This run uses the ASAP7 PDK with modified .lib files. The gates' delay, capacitance and power values were changed, so the results differ from those of the original ASAP7. The other PDK files (.lef, .gds, wire RC) are unchanged.

===== src/rtl/ring_deframer_pkg.sv =====
// Shared constants and state encoding for the ring deframer
// and anything else that talks to the ring buffer's serial link.
package ring_deframer_pkg;

    localparam int         RD_WORD_W    = 8;
    localparam logic [7:0] RD_SYNC_WORD = 8'hA5;

    typedef enum logic [1:0] {
        RD_HUNT   = 2'd0,
        RD_VERIFY = 2'd1,
        RD_LOCKED = 2'd2
    } rd_state_e;

endpackage


===== src/rtl/rd_sync_fifo.sv =====
// Small synchronous FIFO; head word is read straight from storage,
// forced to zero while empty so idle outputs read clean.
module rd_sync_fifo #(
    parameter int WIDTH = 8,
    parameter int DEPTH = 4
) (
    input  logic             clock,
    input  logic             reset,
    input  logic             push,
    input  logic [WIDTH-1:0] push_data,
    input  logic             pop,
    output logic [WIDTH-1:0] head,
    output logic             empty,
    output logic             overflow
);

    localparam int AW = $clog2(DEPTH);
    localparam int CW = AW + 1;

    logic [WIDTH-1:0] mem [DEPTH];
    logic [AW-1:0]    wp;
    logic [AW-1:0]    rp;
    logic [CW-1:0]    cnt;
    logic             full;
    logic             do_pop;
    logic             do_push;
    logic             drop;

    assign full    = (cnt == CW'(DEPTH));
    assign empty   = (cnt == '0);
    assign do_pop  = pop && !empty;
    assign do_push = push && (!full || do_pop);
    assign drop    = push && full && !do_pop;
    assign head    = empty ? '0 : mem[rp];

    // storage write; a full FIFO popping this cycle frees the tail slot
    always_ff @(posedge clock) begin
        if (do_push) begin
            mem[wp] <= push_data;
        end
    end

    // pointers, occupancy and the drop pulse
    always_ff @(posedge clock) begin
        if (reset) begin
            wp       <= '0;
            rp       <= '0;
            cnt      <= '0;
            overflow <= 1'b0;
        end else begin
            overflow <= drop;
            if (do_push) begin
                wp <= wp + AW'(1);
            end
            if (do_pop) begin
                rp <= rp + AW'(1);
            end
            unique case ({do_push, do_pop})
                2'b10:   cnt <= cnt + CW'(1);
                2'b01:   cnt <= cnt - CW'(1);
                default: cnt <= cnt;
            endcase
        end
    end

endmodule


===== src/rtl/ring_deframer.sv =====
// Serial word assembler: hunts for the sync word, verifies and locks
// onto the frame, then queues data words toward the consumer.
module ring_deframer
    import ring_deframer_pkg::*;
#(
    parameter int                WORD_W      = RD_WORD_W,
    parameter logic [WORD_W-1:0] SYNC_WORD   = RD_SYNC_WORD,
    parameter int                FRAME_WORDS = 4,
    parameter int                LOCK_CNT    = 2,
    parameter int                MISS_MAX    = 2,
    parameter int                FIFO_DEPTH  = 4
) (
    input  logic              clock,
    input  logic              reset,
    input  logic              rxda,
    input  logic              outstrobe,
    output logic [WORD_W-1:0] word_data,
    output logic              word_valid,
    input  logic              word_ready,
    output logic              locked,
    output logic              frame_err,
    output logic              overflow
);

    localparam int BW = $clog2(WORD_W);
    localparam int CW = $clog2(FRAME_WORDS + 1);
    localparam int HW = $clog2(LOCK_CNT + 1);
    localparam int MW = $clog2(MISS_MAX + 1);

    rd_state_e         state_q, state_d;
    logic [WORD_W-1:0] sr_q, sr_d, sr_new;
    logic [BW-1:0]     bit_q, bit_d;
    logic [CW-1:0]     wcnt_q, wcnt_d;
    logic [HW-1:0]     hits_q, hits_d;
    logic [MW-1:0]     miss_q, miss_d;
    logic              ferr_q, ferr_d;
    logic              word_done;
    logic              sync_slot;
    logic              is_sync;
    logic              push;
    logic              fifo_empty;

    assign sr_new    = {sr_q[WORD_W-2:0], rxda};
    assign word_done = outstrobe && (bit_q == BW'(WORD_W - 1));
    assign sync_slot = (wcnt_q == CW'(FRAME_WORDS));
    assign is_sync   = (sr_new == SYNC_WORD);

    // state register and counters
    always_ff @(posedge clock) begin
        if (reset) begin
            state_q <= RD_HUNT;
            sr_q    <= '0;
            bit_q   <= '0;
            wcnt_q  <= '0;
            hits_q  <= '0;
            miss_q  <= '0;
            ferr_q  <= 1'b0;
        end else begin
            state_q <= state_d;
            sr_q    <= sr_d;
            bit_q   <= bit_d;
            wcnt_q  <= wcnt_d;
            hits_q  <= hits_d;
            miss_q  <= miss_d;
            ferr_q  <= ferr_d;
        end
    end

    // next state: hunt bit-by-bit, then judge each sync slot
    always_comb begin
        state_d = state_q;
        sr_d    = sr_q;
        bit_d   = bit_q;
        wcnt_d  = wcnt_q;
        hits_d  = hits_q;
        miss_d  = miss_q;
        ferr_d  = 1'b0;
        if (outstrobe) begin
            sr_d  = sr_new;
            bit_d = word_done ? '0 : bit_q + BW'(1);
        end
        unique case (state_q)
            RD_HUNT: begin
                if (outstrobe && is_sync) begin
                    state_d = RD_VERIFY;
                    bit_d   = '0;
                    wcnt_d  = '0;
                    hits_d  = HW'(1);
                end
            end
            RD_VERIFY: begin
                if (word_done && !sync_slot) begin
                    wcnt_d = wcnt_q + CW'(1);
                end else if (word_done) begin
                    wcnt_d = '0;
                    if (is_sync) begin
                        hits_d = hits_q + HW'(1);
                        if (hits_q == HW'(LOCK_CNT - 1)) begin
                            state_d = RD_LOCKED;
                            miss_d  = '0;
                        end
                    end else begin
                        ferr_d  = 1'b1;
                        state_d = RD_HUNT;
                    end
                end
            end
            RD_LOCKED: begin
                if (word_done && !sync_slot) begin
                    wcnt_d = wcnt_q + CW'(1);
                end else if (word_done) begin
                    wcnt_d = '0;
                    if (is_sync) begin
                        miss_d = '0;
                    end else begin
                        ferr_d = 1'b1;
                        miss_d = miss_q + MW'(1);
                        if (miss_q == MW'(MISS_MAX - 1)) begin
                            state_d = RD_HUNT;
                        end
                    end
                end
            end
            default: state_d = RD_HUNT;
        endcase
    end

    // outputs: data-slot words go to the FIFO only while locked
    always_comb begin
        push      = (state_q == RD_LOCKED) && word_done && !sync_slot;
        locked    = (state_q == RD_LOCKED);
        frame_err = ferr_q;
    end

    assign word_valid = !fifo_empty;

    rd_sync_fifo #(
        .WIDTH(WORD_W),
        .DEPTH(FIFO_DEPTH)
    ) u_fifo (
        .clock    (clock),
        .reset    (reset),
        .push     (push),
        .push_data(sr_new),
        .pop      (word_ready),
        .head     (word_data),
        .empty    (fifo_empty),
        .overflow (overflow)
    );

endmodule


===== config.mk =====
export PLATFORM = asap7
export DESIGN_NAME = ring_deframer
export DESIGN_NICKNAME = d
export VERILOG_FILES = /design/src/rtl/ring_deframer_pkg.sv /design/src/rtl/rd_sync_fifo.sv /design/src/rtl/ring_deframer.sv
export SDC_FILE = /design/constraint.sdc
export NUM_CORES = 1
export LEC_CHECK = 0
export ABC_AREA = 1
export BC_NLDM_LIB_FILES = /design/modified/asap7sc7p5t_AO_RVT_FF_nldm_211120.lib /design/modified/asap7sc7p5t_INVBUF_RVT_FF_nldm_220122.lib /design/modified/asap7sc7p5t_OA_RVT_FF_nldm_211120.lib /design/modified/asap7sc7p5t_SIMPLE_RVT_FF_nldm_211120.lib /design/modified/asap7sc7p5t_SEQ_RVT_FF_nldm_220123.lib
export BUFFER_PORTS_ARGS = -buffer_cell BUFx2_ASAP7_75t_R
export CAP_MARGIN = 5
export CORE_ASPECT_RATIO = 1.2
export CORE_MARGIN = 0.5
export CORE_UTILIZATION = 55
export CORNER = BC
export CTS_CLUSTER_DIAMETER = 25
export DETAILED_ROUTE_END_ITERATION = 10
export PLACE_DENSITY = 0.75
export SYNTH_ARGS = -nofsm -noshare
export SYNTH_HDL_FRONTEND = slang
export SYNTH_SLANG_ARGS = --single-unit

===== constraint.sdc =====
# times in ps, capacitances in fF
create_clock -name clock -period 430 [get_ports clock]
set_clock_uncertainty 15 [all_clocks]
set_input_delay 21.5 -clock clock [delete_from_list [all_inputs] [get_ports clock]]
set_output_delay 21.5 -clock clock [all_outputs]
set_load 2 [all_outputs]

===== asap7_excerpts/config.mk =====
# Excerpt of asap7/config.mk
# The design's config.mk overrides what is set with ?=.
export DONT_USE_CELLS          = *x1p*_ASAP7* *xp*_ASAP7*
export DONT_USE_CELLS          += SDF* ICG*
export MIN_ROUTING_LAYER       ?= M2
export MIN_CLK_ROUTING_LAYER   ?= M4
export MAX_ROUTING_LAYER       ?= M7

===== asap7_excerpts/tech.lef =====
# Excerpt of asap7/lef/asap7_tech_1x_201209.lef
LAYER M2
  TYPE ROUTING ;
  DIRECTION HORIZONTAL ;
  WIDTH 0.018 ;
  PITCH 0.045 0.036 ;
END M2
LAYER M3
  TYPE ROUTING ;
  DIRECTION VERTICAL ;
  PITCH 0.036 ;
  WIDTH 0.018 ;
END M3
LAYER M4
  TYPE ROUTING ;
  DIRECTION HORIZONTAL ;
  PITCH 0.048 ;
  WIDTH 0.024 ;
END M4
LAYER M5
  TYPE ROUTING ;
  DIRECTION VERTICAL ;
  PITCH 0.048 ;
  WIDTH 0.024 ;
END M5
LAYER M6
  TYPE ROUTING ;
  DIRECTION HORIZONTAL ;
  PITCH 0.064 ;
  WIDTH 0.032 ;
END M6
LAYER M7
  TYPE ROUTING ;
  DIRECTION VERTICAL ;
  PITCH 0.064 ;
  WIDTH 0.032 ;
  TYPE ROUTING ;
  DIRECTION VERTICAL ;
END M7
# Excerpt of asap7/lef/asap7sc7p5t_28_R_1x_220121a.lef
SITE asap7sc7p5t
  CLASS CORE ;
  SIZE 0.054 BY 0.270 ;
END asap7sc7p5t

===== asap7_excerpts/setRC.tcl =====
# Excerpt of asap7/setRC.tcl
# kohm/um and fF/um, for estimates until the routed wires are extracted.
set_layer_rc -layer M2 -resistance 4.62311E-02 -capacitance 1.84542E-01
set_layer_rc -layer M3 -resistance 3.63251E-02 -capacitance 1.53955E-01
set_layer_rc -layer M4 -resistance 2.03083E-02 -capacitance 1.89434E-01
set_layer_rc -layer M5 -resistance 1.93005E-02 -capacitance 1.71593E-01
set_layer_rc -layer M6 -resistance 1.18619E-02 -capacitance 1.76146E-01
set_layer_rc -layer M7 -resistance 1.25311E-02 -capacitance 1.47030E-01
set_wire_rc -signal -resistance 3.23151E-02 -capacitance 1.73323E-01
set_wire_rc -clock -resistance 5.13971E-02 -capacitance 1.44549E-01

===== asap7_excerpts/modified/cells.lib =====
/* Modified .lib (not the original ASAP7 values) */
/* Excerpt of the modified library that the flow read. Cells: for some kinds of gate, the type with
   the most instances after synthesis of the first run. Some cells of the worst setup path after
   layout of the first run are included. Some of that path's arcs have their delay table, with only
   the index points near the path's slews and loads. The other tables are samples, cut to their
   first index points. All files have the units and conditions of the first. Everything else is left
   out. */
/* /design/modified/asap7sc7p5t_AO_RVT_FF_nldm_211120.lib (modified) */
library (asap7sc7p5t_AO_RVT_FF_nldm_211120) {
  delay_model : table_lookup;
  capacitive_load_unit (1,ff);
  leakage_power_unit : "1pW";
  time_unit : "1ps";
  voltage_unit : "1V";
  nom_voltage : 0.77;
  lu_table_template (delay_template_7x7_x1) {
    variable_1 : input_net_transition;
    variable_2 : total_output_net_capacitance;
  }
  cell (AO21x1_ASAP7_75t_R) {
    area : 0.08748;
    leakage_power () {
      value : 154.188;
    }
    pin (Y) {
      direction : output;
      function : "(A1 * A2) + (B)";
    }
    pin (A1) {
      direction : input;
      capacitance : 0.713009;
    }
    pin (A2) {
      direction : input;
      capacitance : 0.729299;
    }
    pin (B) {
      direction : input;
      capacitance : 0.729632;
    }
  }
  cell (AOI21x1_ASAP7_75t_R) {
    area : 0.11664;
    pin (Y) {
      direction : output;
      function : "(!A1 * !B) + (!A2 * !B)";
      timing () {
        related_pin : "A1";
        timing_sense : negative_unate;
        timing_type : combinational;
        cell_rise (delay_template_7x7_x1) {
          index_1 ("10, 20, 40");
          index_2 ("0.72, 1.44, 2.88");
          values ( \
            "6.36765, 7.95443, 10.9774", \
            "7.52171, 9.39255, 12.7418", \
            "9.27744, 11.5328, 15.4752" \
          );
        }
      }
    }
    pin (A1) {
      direction : input;
      capacitance : 1.42576;
    }
    pin (A2) {
      direction : input;
      capacitance : 1.25324;
    }
    pin (B) {
      direction : input;
      capacitance : 1.42786;
    }
  }
}
/* /design/modified/asap7sc7p5t_INVBUF_RVT_FF_nldm_220122.lib (modified) */
library (asap7sc7p5t_INVBUF_RVT_FF_nldm_211120) {
  lu_table_template (delay_template_7x7_x1) {
    variable_1 : input_net_transition;
    variable_2 : total_output_net_capacitance;
  }
  cell (BUFx2_ASAP7_75t_R) {
    area : 0.0729;
    leakage_power () {
      value : 173.087;
    }
    pin (Y) {
      direction : output;
      function : "A";
      timing () {
        related_pin : "A";
        timing_sense : positive_unate;
        timing_type : combinational;
        cell_rise (delay_template_7x7_x1) {
          index_1 ("10, 20, 40");
          index_2 ("1.44, 2.88");
          values ( \
            "11.9312, 13.846", \
            "14.1994, 16.1022", \
            "17.2787, 19.2427" \
          );
        }
      }
    }
    pin (A) {
      direction : input;
      capacitance : 0.68091;
    }
  }
  cell (INVx1_ASAP7_75t_R) {
    area : 0.04374;
    leakage_power () {
      value : 39.1394;
    }
    pin (Y) {
      direction : output;
      function : "!A";
      timing () {
        related_pin : "A";
        timing_sense : negative_unate;
        timing_type : combinational;
        cell_fall (delay_template_7x7_x1) {
          index_1 ("80, 160, 320");
          index_2 ("11.52, 23.04, 46.08");
          values ( \
            "65.7634, 99.3447, 165.747", \
            "86.1036, 129.767, 197.549", \
            "112.286, 170.029, 257.206" \
          );
        }
      }
    }
    pin (A) {
      direction : input;
      capacitance : 0.929854;
    }
  }
}
/* /design/modified/asap7sc7p5t_OA_RVT_FF_nldm_211120.lib (modified) */
library (asap7sc7p5t_OA_RVT_FF_nldm_211120) {
  lu_table_template (delay_template_7x7_x1) {
    variable_1 : input_net_transition;
    variable_2 : total_output_net_capacitance;
  }
  power_lut_template (power_template_7x7_x1) {
    variable_1 : input_transition_time;
    variable_2 : total_output_net_capacitance;
  }
  cell (OA21x2_ASAP7_75t_R) {
    area : 0.10206;
    leakage_power () {
      value : 152.727;
    }
    pin (Y) {
      direction : output;
      function : "(A1 * B) + (A2 * B)";
      timing () {
        related_pin : "A1";
        timing_sense : positive_unate;
        timing_type : combinational;
        cell_rise (delay_template_7x7_x1) {
          index_1 ("5, 10");
          index_2 ("1.44, 2.88");
          values ( \
            "11.3617, 13.2", \
            "12.4233, 14.262" \
          );
        }
      }
      internal_power () {
        related_pin : "B";
        when : "(!A1 * A2)";
        rise_power (power_template_7x7_x1) {
          index_1 ("5, 10, 20");
          index_2 ("1.44, 2.88");
          values ( \
            "0.232155, 0.242899", \
            "0.225847, 0.235877", \
            "0.220761, 0.227939" \
          );
        }
      }
    }
    pin (A1) {
      direction : input;
      capacitance : 0.667826;
    }
    pin (A2) {
      direction : input;
      capacitance : 0.700369;
    }
    pin (B) {
      direction : input;
      capacitance : 0.687227;
    }
  }
}
/* /design/modified/asap7sc7p5t_SIMPLE_RVT_FF_nldm_211120.lib (modified) */
library (asap7sc7p5t_SIMPLE_RVT_FF_nldm_250407) {
  lu_table_template (delay_template_7x7) {
    variable_1 : input_net_transition;
    variable_2 : total_output_net_capacitance;
  }
  power_lut_template (power_template_7x7) {
    variable_1 : input_transition_time;
    variable_2 : total_output_net_capacitance;
  }
  cell (AND4x2_ASAP7_75t_R) {
    area : 0.11664;
    cell_leakage_power : 135.345;
    leakage_power () {
      value : 135.345;
    }
    pin (Y) {
      direction : output;
      function : "(A * B * C * D)";
      timing () {
        related_pin : "A";
        timing_sense : positive_unate;
        timing_type : combinational;
        cell_rise (delay_template_7x7) {
          index_1 ("5, 10");
          index_2 ("1.44, 2.88, 5.76");
          values ( \
            "26.7033, 30.3725, 36.3368", \
            "28.0206, 31.6857, 37.6504" \
          );
        }
      }
    }
    pin (A) {
      direction : input;
      capacitance : 0.82106;
    }
    pin (B) {
      direction : input;
      capacitance : 0.767053;
    }
    pin (C) {
      direction : input;
      capacitance : 0.764209;
    }
    pin (D) {
      direction : input;
      capacitance : 0.786373;
    }
  }
  cell (NAND2x1_ASAP7_75t_R) {
    area : 0.08748;
    cell_leakage_power : 113.916;
    leakage_power () {
      value : 113.916;
    }
    pin (Y) {
      direction : output;
      function : "(!A) + (!B)";
      timing () {
        related_pin : "A";
        timing_sense : negative_unate;
        timing_type : combinational;
        cell_rise (delay_template_7x7) {
          index_1 ("5, 10");
          index_2 ("0.72, 1.44");
          values ( \
            "6.66925, 8.39119", \
            "8.07882, 9.81105" \
          );
        }
      }
      internal_power () {
        related_pin : "B";
        rise_power (power_template_7x7) {
          index_1 ("5, 10, 20");
          index_2 ("0.72, 1.44, 2.88");
          values ( \
            "0.173525, 0.189719, 0.204536", \
            "0.158265, 0.172315, 0.188657", \
            "0.15287, 0.161275, 0.172551" \
          );
        }
      }
    }
    pin (A) {
      direction : input;
      capacitance : 1.08977;
    }
    pin (B) {
      direction : input;
      capacitance : 1.09136;
    }
  }
  cell (NOR2x1_ASAP7_75t_R) {
    area : 0.08748;
    cell_leakage_power : 66.9744;
    leakage_power () {
      value : 66.9744;
    }
    pin (Y) {
      direction : output;
      function : "(!A * !B)";
      timing () {
        related_pin : "A";
        timing_sense : negative_unate;
        timing_type : combinational;
        cell_rise (delay_template_7x7) {
          index_1 ("5, 10, 20");
          index_2 ("0.72, 1.44, 2.88");
          values ( \
            "5.4229, 6.93272, 9.88574", \
            "6.39697, 7.95498, 10.9228", \
            "7.65188, 9.50947, 12.8072" \
          );
        }
      }
    }
    pin (A) {
      direction : input;
      capacitance : 1.06765;
    }
    pin (B) {
      direction : input;
      capacitance : 1.08211;
    }
  }
  cell (OR2x2_ASAP7_75t_R) {
    area : 0.08748;
    cell_leakage_power : 189.034;
    leakage_power () {
      value : 189.034;
    }
    pin (Y) {
      direction : output;
      function : "(A) + (B)";
      timing () {
        related_pin : "A";
        timing_sense : positive_unate;
        timing_type : combinational;
        cell_rise (delay_template_7x7) {
          index_1 ("5, 10, 20");
          index_2 ("1.44, 2.88");
          values ( \
            "14.5694, 16.9718", \
            "16.1613, 18.5575", \
            "19.1616, 21.5577" \
          );
        }
      }
    }
    pin (A) {
      direction : input;
      capacitance : 0.792284;
    }
    pin (B) {
      direction : input;
      capacitance : 0.789418;
    }
  }
  cell (XNOR2x2_ASAP7_75t_R) {
    area : 0.16038;
    cell_leakage_power : 200.675;
    leakage_power () {
      value : 200.675;
    }
    pin (Y) {
      direction : output;
      function : "(A * B) + (!A * !B)";
      timing () {
        related_pin : "A";
        timing_sense : non_unate;
        timing_type : combinational;
        cell_rise (delay_template_7x7) {
          index_1 ("5, 10");
          index_2 ("1.44, 2.88");
          values ( \
            "26.9559, 29.9035", \
            "28.4579, 31.4125" \
          );
        }
      }
    }
    pin (A) {
      direction : input;
      capacitance : 1.58007;
    }
    pin (B) {
      direction : input;
      capacitance : 1.48094;
    }
  }
}
/* /design/modified/asap7sc7p5t_SEQ_RVT_FF_nldm_220123.lib (modified) */
library (asap7sc7p5t_SEQ_RVT_FF_nldm_220123) {
  lu_table_template (delay_template_7x7) {
    variable_1 : input_net_transition;
    variable_2 : total_output_net_capacitance;
  }
  power_lut_template (passive_power_template_7x1) {
    variable_1 : input_transition_time;
  }
  cell (DFFHQNx1_ASAP7_75t_R) {
    area : 0.2916;
    leakage_power () {
      value : 354.14;
    }
    pin (QN) {
      direction : output;
      function : "IQN";
      timing () {
        related_pin : "CLK";
        timing_sense : non_unate;
        timing_type : rising_edge;
        cell_rise (delay_template_7x7) {
          index_1 ("5, 10, 20");
          index_2 ("11.52, 23.04");
          values ( \
            "78.425, 113.696", \
            "80.2496, 115.508", \
            "83.2251, 118.494" \
          );
        }
      }
    }
    pin (CLK) {
      direction : input;
      capacitance : 0.553331;
      internal_power () {
        when : "(!D * !QN)";
        fall_power (passive_power_template_7x1) {
          index_1 ("5, 10, 20");
          values ( \
            "0.598549, 0.593718, 0.589418" \
          );
        }
      }
    }
    pin (D) {
      direction : input;
      capacitance : 0.658631;
    }
    ff (IQN,IQNN) {
      clocked_on : "CLK";
      next_state : "!D";
    }
  }
}

(results with the modified .lib)
== Use of the excerpt's cells after synthesis of the first run ==
Cells by type
  DFFHQNx1: number 62, total area 18.079 um2
  NAND2x1: number 57, total area 4.986 um2
  OA21x2: number 52, total area 5.307 um2
  NOR2x1: number 43, total area 3.762 um2
  INVx1: number 43, total area 1.881 um2
  AO21x1: number 38, total area 3.324 um2
  AOI21x1: number 19, total area 2.216 um2
  BUFx2: number 8, total area 0.583 um2
  AND4x2: number 2, total area 0.233 um2
  XNOR2x2: number 1, total area 0.160 um2
  OR2x2: number 1, total area 0.087 um2
  other types (18): number 50, total area 6.605 um2
  total: number 376, total area 47.225 um2

== Cell delays on the worst setup path of the routed design of the first run ==
With extracted wires. A load is pins plus wire; the timer also models wire resistance, so a delay can differ from the table's value at that load.
Launch
  path kind: reg2out
  clock arrival at the launching flip-flop: 37.6 ps
Arc by arc
  DFFHQNx1: arc CLK -> QN, edge in and out rise -> rise, wire delay to the input 0.0 ps, input slew 18.7 ps, output load 14.15 fF, arc delay 89.5 ps, output arrival 127.1 ps
  INVx1: arc A -> Y, edge in and out rise -> fall, wire delay to the input 2.8 ps, input slew 109.4 ps, output load 13.67 fF, arc delay 79.1 ps, output arrival 209.1 ps
  AO21x1: arc A2 -> Y, edge in and out fall -> fall, wire delay to the input 2.6 ps, input slew 112.8 ps, output load 1.59 fF, arc delay 25.7 ps, output arrival 237.3 ps
  AOI21x1: arc A1 -> Y, edge in and out fall -> rise, wire delay to the input 0.1 ps, input slew 10.7 ps, output load 0.85 fF, arc delay 6.7 ps, output arrival 244.2 ps
  BUFx2: arc A -> Y, edge in and out rise -> rise, wire delay to the input 0.1 ps, input slew 19.3 ps, output load 2.09 fF, arc delay 14.9 ps, output arrival 259.1 ps
At the end point
  data arrival time: 259.3 ps
  required time: 393.5 ps
  setup slack: 134.2 ps

(results with the modified .lib)
==> flow_summary.json, run 1 <==
{
  "syn_area_per_cell_sq_um": 0.1256,
  "critical-path-top-delay-family": "buffers and inverters",
  "clk_pin_slew_ps": 19,
  "grt_max_degree": 21,
  "area.sequential_sq_um": 18.08,
  "cts_tree": "built",
  "critical_path.endpoint": "word_data[0]",
  "r2r-start": "state_q[0]",
  "cp-start-kind": "flop",
  "ant_nets": 0,
  "clock_latency_ps": 38,
  "grt_pass1_wl_microns": 1215,
  "synthFlopType": "DFFHQNx1",
  "final_area_sq_um": 51.09,
  "hold_path_class": "primary input to flop",
  "critical_path.endpoint_type": "output port",
  "drt_iter0_drc": 9,
  "num-nets-final": 404,
  "fillers": 472,
  "cts_max_level": 3,
  "port-buffer-count": 16,
  "cap_viol_max_count": 0,
  "grt_pass1_vias": 2771,
  "max-slew-margin-rel": 0.4231,
  "syn_to_final_growth_pct": 8.181,
  "core_sq_um": 83.62,
  "status": "completed",
  "synth.largest_area_cell": "DFFHQNx1",
  "r2r_setup_slack_ps": 193,
  "dp_cells": 453,
  "r2r-end": "u_fifo.mem[1][6]",
  "viasPerCell": 6.297,
  "ys_top_cells_by_area": "DFFHQNx1, OA21x2, NAND2x1",
  "ir_worst_vdd_mv": 1.965,
  "wl_per_cell_microns": 1.509,
  "routed_wl_microns": 717,
  "crit_path_max_incr_delay_ps": 90,
  "dpl_cell_area_sq_um": 49.24,
  "hpwlAfterDp_microns": 520.8,
  "crit_required_ps": 394,
  "gr-total-overflow": 0,
  "p_leak_nw": 57.10,
  "tightestPinTransition_ps": 184.6,
  "drive_gt1_frac": 0.2768,
  "dieArea_sq_um": 105.5,
  "tns_ps": 0,
  "n_antenna_cell": 0,
  "worstSetupPathDepth": 4,
  "pre_cts_ws_ps": 179.9,
  "finalSetupViolations": 0,
  "cts.sink_count": 62,
  "netlist_instances": 376,
  "clockBufferDepth": 2,
  "final_hold_viol_count": 0,
  "finalMaxSlewViolations": 0,
  "ys_types": 29,
  "start_util": 0.5648,
  "cts_buffers": 9,
  "power_density_nw_per_um2": 9429,
  "max_freq_ghz": 3.381,
  "final.period_utilization": 0.6878,
  "grt_use_total": 0.09206,
  "ys_seq_area_frac": 0.3828,
  "critPathSlowestCell": "DFFHQNx1",
  "setup_ws_ps": 134.2,
  "path_cells": "INVx1 > AO21x1 > AOI21x1 > BUFx2",
  "utilization": 0.6110,
  "num_vias": 2991,
  "dr.pass1.iters": 4,
  "crit_path_max_fanout": 17,
  "ios": 17,
  "post-layout-total-power_uw": 481.7,
  "critical_path_class": "flop to output port",
  "multi_input_area_sq_um": 25.68,
  "stdcell_count": 475,
  "syn-num-nets": 381,
  "synth_warnings": 1,
  "async_flop_share": 0,
  "gp_congestion": 0.5293,
  "die-height_microns": 11.15,
  "rsz0062_at_grt": "no",
  "crit_arrival_ps": 259,
  "synth-seq-cells": 62,
  "die_x_microns": 9.458,
  "drc_errors": 0,
  "critical_path_buf_inv_count": 2,
  "cts_root_buffer": "BUFx2",
  "fin_crit_ps": 295.8,
  "std_cell_rows": 37,
  "syn_area_sq_um": 47.23,
  "worstRegToRegCells": 8,
  "hold_ws_ps": 3.728,
  "synthDominantCellAreaShare": 0.3828
}
==> power breakdown <==
group          internal [mW]  switching [mW]  leakage, nW
Sequential             0.191          0.0186         20.8
Clock                 0.0364          0.0773         1.66
Combinational         0.0545           0.103         34.6
==> how the worst min path moves through the flow <==
stage / startpoint / endpoint / cells past startpoint
final: word_ready / u_fifo.overflow / 5
after CTS: word_ready / u_fifo.overflow / 5
after floorplan: word_ready / u_fifo.overflow / 2
after global placement: reset / state_q[0] / 2
after detailed placement: reset / state_q[0] / 2
after global routing: word_ready / u_fifo.overflow / 5
==> cell type report <==
cell class                      instances  area share
Sequential cell                        62      0.3539
Timing Repair Buffer                   25     0.03567
Inverter                               46     0.04224
Tap cell                               74     0.04224
Multi-Input combinational cell        255      0.5026
Clock inverter                          1    0.001142
Clock buffer                           12     0.02226
==> registers in the layout, summed over array words and instances, names as in the netlist, named ones only <==
register,count
u_fifo.mem,32
sr_q,7
bit_q,3
u_fifo.cnt,3
wcnt_q,3
hits_q,2
miss_q,2
state_q,2
u_fifo.rp,2
u_fifo.wp,2
frame_err,1
u_fifo.overflow,1
==> tightest hold or removal path, stage by stage <==
cell and delay, ps:
BUFx2 8, BUFx2 10, BUFx2 10, NOR2x1 6
AND4x2 15
==> cell families (layout without fill, tap and decap cells) <==
logic type                count (synthesis)  after routing  synth area share
xor gates and xnor gates                  1              1          0.003396
AOI/OAI and AO/OA                       129            129            0.2810
buffers and inverters                    59             84           0.07348
DFF                                      62             62            0.3828
and+or+nand+nor                         125            125            0.2593
==> what timing repair did <==
item | CTS | global route
endpoints found under the setup margin | 0 | 0
setup buffers | 0 | 0
gates resized for setup | 0 | 0
hold endpoints to repair | 22 | 0
hold buffers | 9 | 0
==> Yosys cell counts (2+ instances only) <==
cell type	instances
NOR2x1	43
BUFx2	8
NAND3x1	2
NAND2x1	57
NAND2x2	6
AND3x1	2
BUFx6f	2
NOR3x1	4
AND4x2	2
INVx1	43
AND4x1	2
OA211x2	2
OAI21x1	16
NOR2x2	4
AOI21x1	19
AO21x1	38
BUFx3	2
OA21x2	52
DFFHQNx1	62
==> cells in the final DEF, fill, tap and decap left out <==
cell,instances
BUFx8,1
AND4x2,2
INVx1,43
BUFx12,1
AND2x2,1
DFFHQNx1,62
OAI21x1,16
NAND2x2,6
AOI21x1,19
OA211x2,2
NAND3x1,2
NOR2x2,4
AO21x1,38
OA21x2,52
INVx8,1
OR2x2,1
NAND2x1,57
INVx3,1
NOR2x1,43
AND4x1,2
INVx2,2
NOR3x1,4
XNOR2x2,1
AND3x1,2
NOR3x2,1
AOI211x1,1
BUFx2,35
AOI22x1,1
==> routing by layer <==
layer,share of wire,up-vias,wire (microns),global-route usage
M7,0,-,0,0
M6,0,0,0,0
M5,0.017,0,12,0.02614
M4,0.061,14,44,0.03194
M3,0.52,96,371,0.1917
M2,0.40,1617,287,0.1977
M1,-,1264,-,-
(Power assumes the default switching activity.)
==> run 2: changes to the inputs <==
PLACE_DENSITY = 0.77   (was 0.75)
clock period = 255 ps   (was 430 ps; I/O delays follow)
(results with the modified .lib)
==> run 2 against run 1 <==
Net effect: setup slack got worse by 110 ps; global-route usage rose by 0.51 points; non-clock buffer count rose by 15; final area rose by 2.3%; clock-buffer cell count did not move; combinational power rose by 84%; register-to-register slack got worse by 170 ps; utilization rose by 1.4 points; wire length rose by 5.7%; largest power group unchanged.
==> flow_summary.json, run 2 (synthesis results as in run 1) <==
{
  "critical_path.endpoint": "word_valid",
  "wl_m2_microns": 283,
  "max-slew-margin-rel": 0.6417,
  "hpwlAfterDp_microns": 553.8,
  "ios": 17,
  "grt_pass1_vias": 2926,
  "setup_ws_ps": 20.57,
  "ant_nets": 0,
  "clock_latency_ps": 39,
  "r2r-end": "miss_q[1]",
  "utilization": 0.6251,
  "largest_register": "u_fifo.mem",
  "top_layer": "M5",
  "n_antenna_cell": 0,
  "r2r_setup_slack_ps": 21,
  "critical_path_class": "flop to output port",
  "area.sequential_sq_um": 18.08,
  "dieArea_sq_um": 105.5,
  "cp-start-kind": "flop",
  "cap_viol_max_count": 0,
  "dr.pass1.iters": 3,
  "pre_cts_ws_ps": 22.24,
  "power_density_nw_per_um2": 15790,
  "power.share.sequential": 0.413,
  "grt_use_total": 0.09711,
  "status": "completed",
  "route.m4.wl_microns": 32,
  "crit_required_ps": 227,
  "start_util": 0.5648,
  "critical_path.endpoint_type": "output port",
  "intPower_uw": 469.7,
  "clkPwrFrac": 0.235,
  "die-height_microns": 11.15,
  "final.period_utilization": 0.9193,
  "crit_path_max_fanout": 9,
  "port-buffer-count": 16,
  "post-layout-total-power_uw": 825.1,
  "p_leak_nw": 59.08,
  "cts_root_buffer": "BUFx2",
  "dr_wl_m3_microns": 425,
  "switching_share": 0.4306,
  "num_vias": 3069,
  "hold_path_class": "primary input to flop",
  "clockBufferDepth": 2,
  "power.share.combinational": 0.352,
  "viasPerCell": 6.238,
  "rsz0062_at_grt": "no",
  "cts_buffers": 9,
  "finalSetupViolations": 0,
  "crit_path_start": "u_fifo.cnt[2]",
  "cts-resized-gates": 0,
  "final_hold_viol_count": 0,
  "grt_pass1_wl_microns": 1274,
  "p_switching_uw": 355.3,
  "worstRegToRegCells": 9,
  "routed_wl_microns": 758,
  "clk_pin_slew_ps": 21,
  "die_x_microns": 9.458,
  "drc_errors": 0,
  "crit_arrival_ps": 207,
  "drt_iter0_drc": 14,
  "std_cell_rows": 37,
  "finalMaxSlewViolations": 0,
  "ir_worst_vdd_mv": 3.293,
  "final_cell_mix": "DFFHQNx1, NAND2x1, OA21x2",
  "gr-total-overflow": 0,
  "final_common_cell": "DFFHQNx1",
  "tns_ps": 0,
  "syn_to_final_growth_pct": 10.68,
  "num-nets-final": 419,
  "wl_per_cell_microns": 1.541,
  "max_freq_ghz": 4.266,
  "cts_setup_buffers": 0,
  "tightestPinTransition_ps": 114.6,
  "gp_congestion": 0.5328,
  "largest_reg_flops": 32,
  "core_sq_um": 83.62,
  "fillers": 464,
  "largestRegisters": "u_fifo.mem (32), sr_q (7)",
  "multi_input_area_sq_um": 25.68,
  "fin_crit_ps": 234.4,
  "cts_tree": "built",
  "grt_max_degree": 17,
  "cts.sink_count": 62,
  "cts_max_level": 3,
  "drive_gt1_frac": 0.3062,
  "r2r-start": "state_q[1]"
}
run 2: cell types whose count changed in the layout (fill, tap and decap cells not counted):
cell,previous run,this run
BUFx12,1,0
BUFx3,0,7
INVx3,1,3
BUFx2,35,44
run 2: stage by stage:
stage	cell area [sq um]	hold slack [ps]	instances
after floorplan	47.22	6.843	376
after global placement	49.85	13.00	460
after detailed placement	49.85	13.14	460
after CTS	52.27	2.156	492
after global routing	52.27	1.665	492
final	52.27	2.834	492
run 2: area by class of cell:
class,instances,area share
flip-flops and latches,62,0.3459
repair buffers,40,0.05774
multi-input cells,255,0.4912
clock buffers,12,0.01869
inverters,46,0.04128
clock inverters,3,0.003905
well taps,74,0.04128
run 2: critical path: stages, from the launching register on:
cell,delay (ps)
DFFHQNx1,63
AND3x1,68
INVx1,15
BUFx2,17
run 2: power groups by stage:
stage                     logic, mW  registers (mW)  clock network (mW)
after floorplan               0.224           0.355                   0
after CTS                     0.292           0.341               0.196
after global placement        0.286           0.353                   0
final                         0.290           0.341               0.194
after global routing          0.305           0.341               0.207
after detailed placement      0.288           0.353                   0
run 2: worst min-delay path by stage:
stage / cells past startpoint / startpoint / to
finish: 6 / word_ready / u_fifo.overflow
CTS: 6 / word_ready / u_fifo.overflow
global route: 6 / word_ready / u_fifo.overflow
detailed placement: 2 / reset / state_q[0]
global placement: 2 / reset / state_q[0]
floorplan: 2 / word_ready / u_fifo.overflow
run 2: what timing repair did:
action                     in CTS  in global routing
hold buffers                   17                  0
hold endpoints to repair       26                  0
setup endpoints to repair       0                  0
run 2: layer usage:
metal  up-vias  GRT usage
M7           -          0
M6           0          0
M4          22    0.01932
M5           0    0.03538
M3          96     0.2191
M1        1296          -
M2        1655     0.1941
==> run 3: changes to the inputs <==
PLACE_DENSITY = 0.88   (was 0.77)
(results with the modified .lib)
==> run 3 against run 2 <==
Net effect: setup slack worse by 3.5 ps; non-clock buffer count unchanged; total power up 4.1%; sequential power about the same; fmax down 1.5%; final area up 0.73%; hold slack better by 0.83 ps; global-route usage about the same; critical path depth up 2; sequential share of layout area down 0.25 points; flip-flop and latch count unchanged; critical endpoint is now word_data[4]; largest cell class unchanged; largest power group unchanged.
==> flow_summary.json, run 3 (synthesis results as in run 1) <==
{
  "status": "completed",
  "grt_max_degree": 18,
  "drc_errors": 0,
  "use_m2": 0.2070,
  "ant_nets": 0,
  "std_cell_rows": 37,
  "tns_ps": 0,
  "grt_use_total": 0.09691,
  "dpl_cell_area_sq_um": 49.85,
  "largestRegisters": "u_fifo.mem (32), sr_q (7)",
  "hpwlAfterDp_microns": 553.1,
  "m4_usage": 0.02287,
  "num-nets-final": 419,
  "max_freq_ghz": 4.202,
  "drt_iter0_drc": 36,
  "clockBufferDepth": 2,
  "cts.sink_count": 62,
  "cts_buffers": 9,
  "gp_congestion": 0.5374,
  "post-layout-total-power_uw": 859.1,
  "r2r_setup_slack_ps": 20,
  "cap_viol_max_count": 0,
  "final_hold_viol_count": 0,
  "cp-start-kind": "flop",
  "die-height_microns": 11.15,
  "power_density_nw_per_um2": 16320,
  "cts_tree": "built",
  "pre_cts_ws_ps": 22.98,
  "final_common_cell": "DFFHQNx1",
  "fin_crit_ps": 238.0,
  "grtUsagem3": 0.2090,
  "utilization": 0.6296,
  "ios": 17,
  "port-buffer-count": 16,
  "cts-resized-gates": 0,
  "critical_path.endpoint": "word_data[4]",
  "cts_max_level": 3,
  "finalSetupViolations": 0,
  "viasPerCell": 6.379,
  "tightestPinTransition_ps": 108.8,
  "drive_gt1_frac": 0.3079,
  "ir_worst_vdd_mv": 4.286,
  "n_antenna_cell": 0,
  "p_leak_nw": 59.86,
  "core_sq_um": 83.62,
  "largest_register": "u_fifo.mem",
  "worstRegToRegCells": 9,
  "dr.pass1.iters": 3,
  "num_vias": 3145,
  "clk_pin_slew_ps": 21,
  "start_util": 0.5648,
  "wl_per_cell_microns": 1.550,
  "final_cell_mix": "DFFHQNx1, NAND2x1, OA21x2",
  "rsz0062_at_grt": "no",
  "final.period_utilization": 0.9332,
  "syn_to_final_growth_pct": 11.48,
  "clock_latency_ps": 40,
  "hold_path_class": "primary input to flop",
  "r2r-end": "miss_q[1]",
  "die_x_microns": 9.458,
  "crit_path_max_fanout": 17,
  "grt_pass1_wl_microns": 1284,
  "critical_path_class": "flop to output port",
  "setup_ws_ps": 17.04,
  "dieArea_sq_um": 105.5,
  "r2r-start": "state_q[1]",
  "crit_required_ps": 227,
  "grt_pass1_vias": 2964,
  "crit_arrival_ps": 210,
  "gr-total-overflow": 0,
  "grt_busiest_layer": "M3",
  "max-slew-margin-rel": 0.6601,
  "worstHoldStart": "word_ready",
  "critical_path.endpoint_type": "output port",
  "final_area_sq_um": 52.65,
  "largest_reg_flops": 32,
  "cts_root_buffer": "BUFx2",
  "finalMaxSlewViolations": 0,
  "fillers": 431,
  "routed_wl_microns": 764
}
-- run 3: changes by cell type in the layout (fill, tap and decap cells not counted) --
cell,previous run,this run
BUFx12,0,2
BUFx2,44,42
INVx2,2,4
INVx3,3,1
INVx4,0,1
-- run 3: metrics by stage --
step                hold WS [ps]  cells
finish                     3.668    493
floorplan                  6.843    376
global route               1.598    493
CTS                        1.648    493
global placement           12.51    460
detailed placement         13.04    460
-- run 3: metal layers --
metal,up-vias,routed length [microns],part of all wire
M6,0,0,0
M7,-,0,0
M1,1297,-,-
M4,24,47,0.062
M5,0,16,0.021
M2,1715,286,0.37
M3,109,413,0.54
-- run 3: power breakdown --
part | internal, mW | switching [mW]
registers | 0.322 | 0.0178
logic | 0.0957 | 0.193
clock network | 0.0794 | 0.151
total | 0.497 | 0.362
-- run 3: repair_timing --
action	4_1_cts	5_1_grt
setup buffers	0	0
hold buffers	17	0
endpoints found under the hold margin	25	0
-- run 3: layout make-up --
class | count | area [sq um] | share of cell area
Multi-Input combinational cell | 255 | 25.68 | 0.4877
Sequential cell | 62 | 18.08 | 0.3434
Timing Repair Buffer | 40 | 3.018 | 0.05732
Inverter | 46 | 2.158 | 0.04099
Tap cell | 74 | 2.158 | 0.04099
Clock buffer | 12 | 1.298 | 0.02465
Clock inverter | 4 | 0.2624 | 0.004985
-- run 3: worst max-delay path, stage by stage, from the launching register on --
cell,delay [ps]
DFFHQNx1,43
BUFx3,21
INVx1,57
AO21x1,22
AOI21x1,7
BUFx2,15
-- run 3: how the worst min path moves through the flow --
stage / to / slack (ps) / depth (start not counted)
final: u_fifo.overflow / 4 / 6
after global routing: u_fifo.overflow / 2 / 6
after CTS: u_fifo.overflow / 2 / 6
after detailed placement: u_fifo.cnt[1] / 13 / 2
after global placement: u_fifo.cnt[1] / 13 / 2
after floorplan: u_fifo.overflow / 7 / 2
